===== config.mk =====
export PLATFORM = ihp-sg13g2
export DESIGN_NAME = wb_arbiter2
export DESIGN_NICKNAME = d
export VERILOG_FILES = /design/src/rtl/wb_arbiter2.sv
export SDC_FILE = /design/constraint.sdc
export NUM_CORES = 1
export LEC_CHECK = 0
export CORE_AREA = 17 17 91 94
export CTS_CLUSTER_SIZE = 6
export DETAILED_ROUTE_END_ITERATION = 12
export DIE_AREA = 0 0 108 111
export DONT_BUFFER_PORTS = 1
export MAX_ROUTING_LAYER = Metal4
export SLEW_MARGIN = 20
export SYNTH_ARGS = -nofsm -noshare
export SYNTH_HDL_FRONTEND = slang
export SYNTH_SLANG_ARGS = --single-unit

===== constraint.sdc =====
create_clock -name clk -period 1.07 [get_ports clk]
set_input_delay 0.107 -clock clk [delete_from_list [all_inputs] [get_ports clk]]
set_output_delay 0.107 -clock clk [all_outputs]
set_load 0.005 [all_outputs]

===== src/rtl/wb_arbiter2.sv =====
// Two-master to one-slave pipelined Wishbone arbiter. It grants whole cyc tenures and
// caps the number of accepted-but-unacked transfers at MAX_OUTSTANDING.
//
// state    | meaning
// ST_IDLE  | no owner; slave side quiet, requesters stalled
// ST_OWN0  | master 0 owns the slave until it drops cyc
// ST_OWN1  | master 1 owns the slave until it drops cyc
module wb_arbiter2 #(
    parameter int MAX_OUTSTANDING = 4,
    parameter int ROUND_ROBIN     = 1
) (
    input  logic        clk,
    input  logic        rst,

    input  logic        m0_wb_cyc,
    input  logic        m0_wb_stb,
    input  logic        m0_wb_wr_en,
    input  logic [31:0] m0_wb_addr,
    input  logic [31:0] m0_wb_wr_data,
    input  logic [3:0]  m0_wb_wr_sel,
    output logic        m0_wb_ack,
    output logic        m0_wb_stall,
    output logic [31:0] m0_wb_rd_data,

    input  logic        m1_wb_cyc,
    input  logic        m1_wb_stb,
    input  logic        m1_wb_wr_en,
    input  logic [31:0] m1_wb_addr,
    input  logic [31:0] m1_wb_wr_data,
    input  logic [3:0]  m1_wb_wr_sel,
    output logic        m1_wb_ack,
    output logic        m1_wb_stall,
    output logic [31:0] m1_wb_rd_data,

    output logic        s_wb_cyc,
    output logic        s_wb_stb,
    output logic        s_wb_wr_en,
    output logic [31:0] s_wb_addr,
    output logic [31:0] s_wb_wr_data,
    output logic [3:0]  s_wb_wr_sel,
    input  logic        s_wb_ack,
    input  logic        s_wb_stall,
    input  logic [31:0] s_wb_rd_data
);

    localparam int CNT_W = $clog2(MAX_OUTSTANDING + 1);
    localparam logic [CNT_W-1:0] CNT_MAX = CNT_W'(MAX_OUTSTANDING);
    localparam logic [CNT_W-1:0] CNT_ONE = CNT_W'(1);

    localparam logic [1:0] ST_IDLE = 2'd0;
    localparam logic [1:0] ST_OWN0 = 2'd1;
    localparam logic [1:0] ST_OWN1 = 2'd2;

    logic [1:0]       state, state_nxt;
    logic             last, last_nxt;
    logic [CNT_W-1:0] cnt, cnt_nxt;
    logic             full;
    logic             accept;
    logic             retire;

    assign full   = (cnt == CNT_MAX);
    assign accept = s_wb_stb & ~s_wb_stall;
    // an ack with nothing outstanding must not wrap the counter
    assign retire = s_wb_ack & (cnt != '0);

    assign m0_wb_rd_data = s_wb_rd_data;
    assign m1_wb_rd_data = s_wb_rd_data;

    always_comb begin
        s_wb_cyc     = 1'b0;
        s_wb_stb     = 1'b0;
        s_wb_wr_en   = 1'b0;
        s_wb_addr    = '0;
        s_wb_wr_data = '0;
        s_wb_wr_sel  = '0;
        m0_wb_ack    = 1'b0;
        m1_wb_ack    = 1'b0;
        m0_wb_stall  = m0_wb_cyc;
        m1_wb_stall  = m1_wb_cyc;
        if (state == ST_OWN0) begin
            s_wb_cyc     = m0_wb_cyc;
            s_wb_stb     = m0_wb_stb & ~full;
            s_wb_wr_en   = m0_wb_wr_en;
            s_wb_addr    = m0_wb_addr;
            s_wb_wr_data = m0_wb_wr_data;
            s_wb_wr_sel  = m0_wb_wr_sel;
            m0_wb_stall  = s_wb_stall | full;
            m0_wb_ack    = s_wb_ack;
        end else if (state == ST_OWN1) begin
            s_wb_cyc     = m1_wb_cyc;
            s_wb_stb     = m1_wb_stb & ~full;
            s_wb_wr_en   = m1_wb_wr_en;
            s_wb_addr    = m1_wb_addr;
            s_wb_wr_data = m1_wb_wr_data;
            s_wb_wr_sel  = m1_wb_wr_sel;
            m1_wb_stall  = s_wb_stall | full;
            m1_wb_ack    = s_wb_ack;
        end
    end

    always_comb begin
        state_nxt = state;
        last_nxt  = last;
        cnt_nxt   = cnt;
        if (accept && !retire) begin
            cnt_nxt = cnt + CNT_ONE;
        end else if (retire && !accept) begin
            cnt_nxt = cnt - CNT_ONE;
        end
        case (state)
            ST_IDLE: begin
                if (m0_wb_cyc && m1_wb_cyc) begin
                    // last resets to 1 so m0 wins the first contention
                    state_nxt = (ROUND_ROBIN != 0 && !last) ? ST_OWN1 : ST_OWN0;
                end else if (m0_wb_cyc) begin
                    state_nxt = ST_OWN0;
                end else if (m1_wb_cyc) begin
                    state_nxt = ST_OWN1;
                end
            end
            ST_OWN0: begin
                if (!m0_wb_cyc) begin
                    state_nxt = ST_IDLE;
                    last_nxt  = 1'b0;
                    cnt_nxt   = '0;
                end
            end
            ST_OWN1: begin
                if (!m1_wb_cyc) begin
                    state_nxt = ST_IDLE;
                    last_nxt  = 1'b1;
                    cnt_nxt   = '0;
                end
            end
            default: begin
                state_nxt = ST_IDLE;
                cnt_nxt   = '0;
            end
        endcase
    end

    always_ff @(posedge clk) begin
        if (!rst) begin
            state <= ST_IDLE;
            last  <= 1'b1;
            cnt   <= '0;
        end else begin
            state <= state_nxt;
            last  <= last_nxt;
            cnt   <= cnt_nxt;
        end
    end

endmodule


==> results by group, run 1 <==
Final layout
  – Multi-input logic area: between 1000 and 1500 sq um
  – Layout cell share with drive strength beyond 1: around an eighth
  – Fin nets: 417
  – Area Growth Syn to Fin: -1.73%
  – Seq. cell area: between 200 and 300 sq um
  – Antenna cells: 0
  – Post-Layout Inst Area: between 2000 and 2500 sq um
  – # fillers: 323

Status
  – Status: complete, no violations

Worst setup path
  – CP max FO: 8
  – Most common cell type on the critical path: buf_8
  – Worst Setup End Kind: output port
  – Worst EP arrival: 0.91 ns
  – Setup Crit Path Kind: flip-flop to output port
  – Max incr delay on CP: approximately 0.20 ns
  – FF-to-FF setup slack: approximately 0.08 ns
  – Worst Setup Start Kind: flip-flop
  – Slowest cell on the critical path: dfrbpq_2
  – Worst-path cell chain: nor2b_2, buf_8, buf_16, buf_8, a22oi_1, inv_1
  – WP data required: 0.96 ns

Routing
  – Drt pass-1 iters: 4
  – DRT iter0 DRCs: 83
  – Routed via count: approximately 1,700
  – Wire per inst: just over 40 um
  – Vias per cell: between 7 and 8
  – DR DRC count: 0
  – Final WL: between 9 and 10 mm
  – Antenna Violating Nets Remaining: 0

Power
  – Leak: about 190 nW
  – Share of power burned in registers: about 40%
  – Switching power: about 250 uW
  – Clock Power Share: between 10% and 20%
  – PD cells: 331 nW/um^2
  – Sw Share: 30.3%
  – P_int: about 570 uW
  – Logic pwr share: 41.0%
  – Total power: approximately 800 uW
  – Worst VDD drop: between 0.0015 and 0.002 V

Clock network
  – CTS Hold Bufs: 0
  – Clk buf depth: 2
  – Total CTS buffers: 3
  – CTS root buffer: buf_4
  – H-tree depth: 1
  – Clock Latency Late Sink: 0.16 ns
  – CTS tree: done
  – Clock sinks: 6
  – Clock-pin slew on the worst setup and hold paths: roughly 0.030 ns

Timing
  – Fin crit share: a little over nine tenths
  – Final Slew Violations: 0
  – Setup tns final: 0 ns
  – Max frequency: 979 MHz
  – Clock skew: roughly 0.0031 ns
  – Setup-failing EPs final: 0
  – Slew @ Worst Pin: between 0.15 and 0.2 ns
  – Final Critical Period: 1.02 ns
  – Max-fanout violation count: 0
  – Worst slew margin: between 90% and 100%
  – Fin. Hold Viols: 0

Yosys
  – Synth area leader: a22oi_1
  – Synthesis-stage register bit count: 6
  – YS warnings: 1
  – Cell variety after synth: 20
  – Sequential fraction of the synthesis area: 11.7%
  – Post-Syn Instances: 275
  – Top-count cell post-synth: inv_1
  – Top post-synthesis cells by area: a22oi_1 31%, buf_1 18%, inv_1 16%
  – Syn avg cell area: just over 9 sq um
  – Post-synth top cells: 72 x inv_1, 71 x a22oi_1, 64 x buf_1
  – Yosys chip area: approximately 2500 sq um
  – Cell area after synthesis: roughly 2500 sq um
  – Post-synth top area share: 30.7%
  – Synth Flop Type: dfrbpq_1

Die
  – # IOs: ~320
  – Die width: approximately 110 um
  – Initial cell density of the core: 47.7%
  – Core area: ~5300 sq um
  – Die Ht: 111 um
  – # rows: 19
  – Die Area: 12,000 sq um
  – # Taps: 0

Place
  – GP Congestion: ~0.90
  – DP Wirelength: about 8.7 mm
  – Dpl cell area: between 2000 and 2500 sq um
  – Port-buffer cells: 0

GRT
  – Antenna violations before repair: 0
  – First-pass GRT wire length: roughly 13 mm
  – Pin count of the biggest net entering global routing: 9
  – Total GRT Usage: 14.3%
  – Total gr overflow: 0
  – Number of global-route vias before repair: between 1,500 and 2,000

Flow run
  – Max_cap viols: 0

Min path
  – Hold Path Class: primary input to flip-flop
final cells by class:
class,count,area share (%)
multi-input cells,116,49.3
repair buffers,34,19.2
flip-flops and latches,6,12.0
tie cells,6,1.76
clock buffers,3,1.76
inverters,72,15.9
cells by family (layout without fill, tap and decap cells):
kind of cell	after synthesis	after routing	share of synthesized area (%)
DFF	6	6	11.7
xor gates and xnor gates	1	1	0.578
buffers and inverters	152	109	39.9
other	1	6	0.289
AOI/OAI and AO/OA	86	86	36.5
and+or+nand+nor	29	29	11.1
worst max-delay path: cells and delay by family, from the launching register on:
kind                   cells  cell delay, ns
buffers and inverters      4            0.33
AO/OA/AOI/OAI              1            0.07
AND/OR/NAND/NOR            1            0.15
flip-flops                 1            0.20
state kept, by name (all words and copies together), names as in the netlist:
register  flops
last          1
cnt           3
state         2
power by group through the flow:
stage	clock network (mW)	registers (mW)	logic [mW]
6_report	0.159	0.324	0.336
5_1_grt	0.171	0.325	0.371
4_1_cts	0.162	0.324	0.310
3_5_place_dp	0	0.325	0.281
3_3_place_gp	0	0.324	0.278
2_1_floorplan	0	0.324	0.261
per-stage QoR:
| step | instances | hold slack, ns | util [%] | setup WS [ns] |
|---|---|---|---|---|
| 6_report | 237 | 0.0191 | 46.9 | 0.0487 |
| 5_1_grt | 237 | 0.0245 | 46.9 | -0.00532 |
| 4_1_cts | 230 | 0.0236 | 44.6 | 0.00569 |
| 3_5_place_dp | 227 | 0.187 | 41.6 | 0.0362 |
| 3_3_place_gp | 227 | 0.181 | 41.6 | 0.0853 |
| 2_1_floorplan | 280 | 0.172 | - | 0.222 |
path summary, 6_finish.rpt:
kind / end / start / depth (start not counted)
min reg2reg: state[1] / last / 1
min: last / rst / 1
max: s_wb_addr[17] / state[0] / 6
max reg2reg: cnt[0] / state[1] / 5
metal layers:
layer	up-vias	global-route usage, %	wire length [um]
Metal4	0	0.981	373
Metal5	-	-	0
Metal1	771	-	-
Metal2	835	24.6	4680
Metal3	82	16.5	4650
repair_timing:
action | in CTS | in global routing
setup buffers | 0 | 7
resized for setup | 22 | 10
pin swaps | 0 | 2
endpoints found under the setup margin | 59 | 53
cloned | 0 | 0
layout by cell type (no fill, tap or decap):
cell type,netlist,layout
dfrbpq_1,6,4
nand2b_1,5,5
buf_2,16,11
o21ai_1,5,5
nor2b_2,0,2
nand2_1,1,1
a22oi_1,71,71
buf_1,64,11
a21oi_1,8,8
buf_8,0,10
tiehi,1,6
nor4_1,2,2
buf_4,0,4
nor2b_1,6,4
dfrbpq_2,0,2
and4_1,2,2
and3_1,1,1
a21oi_2,1,1
nand3b_1,3,3
and2_1,2,2
xnor2_1,1,1
a221oi_1,1,1
buf_16,0,1
inv_1,72,72
nor2_1,7,7
Power figures use the tool's default switching activity.
==> run 2: changes to the inputs <==
--- a/config.mk
+++ b/config.mk
@@ -10,7 +10,6 @@
 export DETAILED_ROUTE_END_ITERATION = 12
 export DIE_AREA = 0 0 108 111
 export DONT_BUFFER_PORTS = 1
-export MAX_ROUTING_LAYER = Metal4
 export SLEW_MARGIN = 20
 export SYNTH_ARGS = -nofsm -noshare
 export SYNTH_HDL_FRONTEND = slang
==> run 2 against run 1 <==
  * Final cell count shrank 0.42%
  * Cell area grew 1.7%
  * Setup slack lost 0.00099 ns
  * Sequential share of layout area shrank 0.20 points
  * Via count shrank 1.7%
  * Die area is the same
  * Critical endpoint unchanged
  * Largest power group unchanged
==> results by group, run 2 (synthesis gave the netlist of run 1 again) <==
Worst setup path
  – CP bufs+invs: 4
  – Worst path depth: 6
  – WP data required: approximately 0.96 ns
  – Worst r2r path cells: 5
  – Slowest cell on the critical path: dfrbpq_2
  – Worst Setup End Kind: output port
  – Worst EP arrival: between 0.9 and 1 ns
  – Reg2reg start: state[1]
  – CP delay by family, top: buffers and inverters
  – FF-to-FF setup slack: about 0.11 ns
  – Critical path launch point: state[0]
  – CP max FO: 8
  – Max incr delay on CP: 0.21 ns
  – Most common cell type on the critical path: buf_16
  – CP Capture Point: s_wb_addr[17]
  – Worst-path cell chain: nor2b_2, buf_8, buf_16, buf_16, a22oi_1, inv_1
  – Reg-to-Reg End: cnt[0]
  – Setup Crit Path Kind: flip-flop to output port
  – Worst Setup Start Kind: flip-flop

Routing
  – Antenna Violating Nets Remaining: 0
  – Final WL: between 9 and 10 mm
  – DR DRC count: 0
  – Drt pass-1 iters: 4
  – Vias per cell: between 7 and 8
  – Wire per inst: around 41 um
  – Routed via count: around 1,700
  – DRT iter0 DRCs: 84

Clock network
  – Clock sinks: 6
  – CTS tree: done
  – Clock Latency Late Sink: roughly 0.16 ns
  – CTS root buffer: buf_4
  – Total CTS buffers: 3
  – CTS Hold Bufs: 0
  – Clock-pin slew on the worst setup and hold paths: 0.03 ns
  – Clk buf depth: 2
  – H-tree depth: 1

Final layout
  – Multi-input logic area: 1220 sq um
  – Final cell count without fillers: roughly 240
  – Final Util: 47.6%
  – Max reg flops: 3
  – Antenna cells: 0
  – Area Growth Syn to Fin: -0.0723%
  – Top reg by flops: cnt
  – Largest regs: cnt x3, state x2, last x1
  – Post-Layout Inst Area: between 2000 and 3000 sq um
  – Layout cell share with drive strength beyond 1: a little over an eighth
  – Most frequent cells in the layout: 71 x a22oi_1, 71 x inv_1, 11 x buf_1
  – Fin nets: approximately 420
  – # fillers: around 330
  – Seq. cell area: around 300 sq um

Timing
  – Final hold slack: 0.0239 ns
  – Clock skew: about 0.0018 ns
  – Fin. Hold Viols: 0
  – RSZ-0062 raised after global routing: yes
  – Setup-failing EPs final: 0
  – Setup WS post-layout: 0.0477 ns
  – Max frequency: 978 MHz
  – Fin crit share: ~96%
  – Max-fanout violation count: 0
  – Slew @ Worst Pin: 0.174 ns
  – Final Slew Violations: 0
  – Setup tns final: 0 ns
  – Worst slew margin: ~93%
  – Final Critical Period: 1.02 ns

Place
  – Inst Count DP: between 200 and 250
  – Port-buffer cells: 0
  – GP Congestion: roughly 0.70
  – Dpl cell area: 2190 sq um
  – Dpl ws: ~0.036 ns
  – DP Wirelength: between 8 and 9 mm

Power
  – Worst VDD drop: approximately 0.0017 V
  – Leak: 189 nW
  – Total power: slightly above 800 uW
  – PD cells: 329 nW/um^2

Die
  – # Taps: 0
  – # rows: 19
  – Core area: approximately 5300 sq um
  – Initial cell density of the core: a little under half
  – Die width: 108 um
  – Die Ht: 111 um
  – Die Area: ~12,000 sq um
  – # IOs: between 300 and 400

GRT
  – First-pass GRT wire length: about 13 mm
  – Total gr overflow: 0
  – Total GRT Usage: between 10% and 20%
  – Antenna violations before repair: 0
  – Number of global-route vias before repair: roughly 1,600
  – Pin count of the biggest net entering global routing: 9

Min path
  – Hold Path Class: primary input to flip-flop

Status
  – Status: complete, no violations

Flow run
  – Max_cap viols: 0
run 2: cell types whose count changed in the layout (fill, tap and decap cells not counted):
cell | previous run | this run
inv_1 | 72 | 71
inv_2 | 0 | 1
buf_8 | 10 | 8
buf_16 | 1 | 3
buf_4 | 4 | 5
buf_2 | 11 | 9
run 2: what timing repair did:
action                                  in CTS  in global routing
gates resized for setup                     22                 14
endpoints found under the setup margin      59                 53
pin swaps                                    0                  3
setup buffers                                0                  6
run 2: final cells by class:
type	count	area share, %
clock buffers	3	1.73
inverters	72	15.7
multi-input cells	116	48.5
flip-flops and latches	6	11.8
tie cells	6	1.73
repair buffers	33	20.5
run 2: power by group:
part	internal, mW	switching [mW]
registers	0.315	0.00903
logic	0.162	0.184
clock network	0.102	0.0553
run 2: worst min-delay path by stage:
stage	startpoint	to	slack [ns]	cells past startpoint
floorplan	rst	last	0.17	1
global placement	rst	last	0.18	1
detailed placement	rst	last	0.19	1
CTS	rst	last	0.02	1
global route	rst	last	0.02	1
finish	rst	last	0.02	1
run 2: per-layer routing:
layer | up-vias | GRT usage, % | wire length [um]
Metal5 | - | 0 | 5
Metal4 | 2 | 0.981 | 392
Metal3 | 74 | 16.6 | 4690
Metal2 | 815 | 24.5 | 4640
Metal1 | 768 | - | -
==> run 3: changes to the inputs <==
--- a/config.mk
+++ b/config.mk
@@ -5,11 +5,12 @@
 export SDC_FILE = /design/constraint.sdc
 export NUM_CORES = 1
 export LEC_CHECK = 0
-export CORE_AREA = 17 17 91 94
+export CORE_AREA = 17 17 93 96
 export CTS_CLUSTER_SIZE = 6
 export DETAILED_ROUTE_END_ITERATION = 12
-export DIE_AREA = 0 0 108 111
+export DIE_AREA = 0 0 110 113
 export DONT_BUFFER_PORTS = 1
+export REMOVE_ABC_BUFFERS = 1
 export SLEW_MARGIN = 20
 export SYNTH_ARGS = -nofsm -noshare
 export SYNTH_HDL_FRONTEND = slang
==> run 3 against run 2 <==
  * Count of clock-buffer cells in the layout unchanged
  * Non-clock buffer count is 13 higher
  * Combinational power is 14% higher
  * Register-to-register slack got worse by 0.09 ns
  * Cell area grew 10%
  * The run now ends with negative setup slack unresolved
  * First-iteration DRC count up 82%
  * Largest power group unchanged
  * Via count increased by 16%
  * Power up 6.0%
  * Critical path type unchanged
  * Die area grew 3.7%
  * Highest routed layer unchanged
  * Wire length rose by 28%
  * Sequential cell count did not move
  * Setup slack worse by 0.062 ns
==> results by group, run 3 (synthesis gave the netlist of run 1 again) <==
Status
  – Status: complete, but fails checks
  – Violated checks: negative setup slack

Final layout
  – Final Util: between 40% and 50%
  – Most frequent cells in the layout: 71 x a22oi_1, 67 x inv_1, 17 x buf_1
  – Largest regs: cnt x3, state x2, last x1
  – Max reg flops: 3
  – # fillers: 348
  – Layout cell share with drive strength beyond 1: about 17%
  – Top reg by flops: cnt
  – Fin nets: between 400 and 500
  – Antenna cells: 0
  – Area Growth Syn to Fin: 9.96%
  – Leading cell type in the layout, fill and taps excluded: a22oi_1

Die
  – # rows: 20
  – Core area: 5700 sq um
  – Die Area: between 10,000 and 15,000 sq um
  – Die Ht: ~110 um
  – Initial cell density of the core: 44.1%
  – # Taps: 0
  – # IOs: 317
  – Die width: roughly 110 um

Routing
  – WL Metal2: 5.21 mm
  – Vias per cell: between 7 and 8
  – Antenna Violating Nets Remaining: 0
  – Metal4 wire length: ~500 um
  – Routed via count: 1,924
  – DRT iter0 DRCs: ~150
  – Final WL: between 10 and 15 mm
  – Metal3 routed WL: 5.70 mm
  – Drt pass-1 iters: 5
  – DR DRC count: 0
  – Wire per inst: between 50 and 60 um

Timing
  – Fin crit share: 101%
  – Fin. Hold Viols: 0
  – Final Critical Period: approximately 1.1 ns
  – Setup WS post-layout: -0.0139 ns
  – Setup-failing EPs final: 3
  – Slew @ Worst Pin: 0.183 ns
  – Worst slew margin: 92.7%
  – Max frequency: about 900 MHz
  – Max-fanout violation count: 0
  – Final Slew Violations: 0
  – Clock skew: 0.00121 ns
  – RSZ-0062 raised after global routing: yes

Clock network
  – CTS tree: done
  – H-tree depth: 1
  – Clock sinks: 6
  – Clk buf depth: 2
  – CTS root buffer: buf_4
  – Clock Latency Late Sink: approximately 0.16 ns
  – Clock-pin slew on the worst setup and hold paths: 0.03 ns
  – Total CTS buffers: 3

Place
  – Port-buffer cells: 0
  – DP Wirelength: 10.7 mm
  – GP Congestion: 0.663

Power
  – Clock Power Share: 18.2%
  – PD cells: around 320 nW/um^2
  – Logic pwr share: ~45%
  – Sw Share: 30.0%
  – Total power: slightly below 900 uW
  – Switching power: ~260 uW
  – P_int: about 610 uW
  – Leak: about 200 nW
  – Worst VDD drop: between 0.003 and 0.004 V
  – Share of power burned in registers: between 30% and 40%

GRT
  – Total gr overflow: 0
  – Number of global-route vias before repair: approximately 1,700
  – Antenna violations before repair: 0
  – Total GRT Usage: approximately an eighth
  – Pin count of the biggest net entering global routing: 9
  – First-pass GRT wire length: 15.4 mm

Worst setup path
  – Worst r2r path cells: 5
  – Worst EP arrival: around 0.98 ns
  – Critical path launch point: state[0]
  – Worst Setup Start Kind: flip-flop
  – WP data required: 0.96 ns
  – CP max FO: 8
  – FF-to-FF setup slack: approximately 0.020 ns
  – Worst Setup End Kind: output port
  – Reg2reg start: state[1]
  – Setup Crit Path Kind: flip-flop to output port
  – Reg-to-Reg End: cnt[2]

Min path
  – Worst Hold Depth: 1
  – Hold path start: rst
  – Hold worst-path end: last
  – Hold Path Class: primary input to flip-flop

Flow run
  – Max_cap viols: 0
run 3: cell count changes in the layout (fill, tap and decap cells not counted):
cell and change:
buf_1 +6, buf_16 +4, inv_1 -4, inv_2 +4, buf_2 +3, buf_4 +2
buf_8 -2, nor4_1 -1, nor4_2 +1
run 3: power by group through the flow:
stage / logic, mW / registers [mW] / clock network (mW)
6_report: 0.396 / 0.323 / 0.159
5_1_grt: 0.429 / 0.324 / 0.172
4_1_cts: 0.339 / 0.323 / 0.162
3_5_place_dp: 0.301 / 0.323 / 0
3_3_place_gp: 0.299 / 0.323 / 0
2_1_floorplan: 0.200 / 0.324 / 0
run 3: layout make-up:
type | count | area (sq um) | share of cell area [%]
flip-flops and latches | 6 | 298 | 10.8
inverters | 72 | 401 | 14.5
clock buffers | 3 | 43.5 | 1.57
tie cells | 6 | 43.5 | 1.57
multi-input cells | 116 | 1230 | 44.5
repair buffers | 46 | 749 | 27.1
run 3: critical path: stages, from the launching register on:
cell and delay [ns]:
dfrbpq_2 0.19, buf_2 0.08, nor2b_2 0.04, buf_2 0.09, buf_8 0.08, buf_16 0.08, buf_8 0.08, a22oi_1 0.12
inv_1 0.07
run 3: per-layer routing:
layer   share of wire, %  global-route usage (%)
Metal2                42                    23.2
Metal3                46                    20.4
Metal4               4.1                   0.523
Metal5               8.4                    4.09
run 3: per-stage QoR:
step,hold slack [ns],area (sq um),std cells,worst slack [ns],setup TNS (ns)
4_1_cts,0.0144,2520,243,-0.0121,-0.0530
3_3_place_gp,0.183,2270,229,0.0146,0
5_1_grt,0.0156,2770,249,-0.0584,-0.791
3_5_place_dp,0.185,2270,229,-0.00617,-0.00918
2_1_floorplan,0.172,1940,200,-1.02,-74.95
6_report,0.0116,2770,249,-0.0139,-0.0227
run 3: worst max path at each step:
stage,endpoint,slack [ns]
after floorplan,s_wb_addr[0],-1.02
after global placement,s_wb_wr_data[0],0.01
after detailed placement,s_wb_wr_data[0],-0.006
after CTS,s_wb_wr_data[31],-0.01
after global routing,s_wb_addr[0],-0.06
final,s_wb_wr_data[24],-0.01
run 3: what timing repair did:
item / CTS / global route
setup endpoints to repair: 56 / 63
hold buffers: 0 / 0
setup buffers: 11 / 9
pin swaps: 3 / 15
resized for setup: 19 / 31
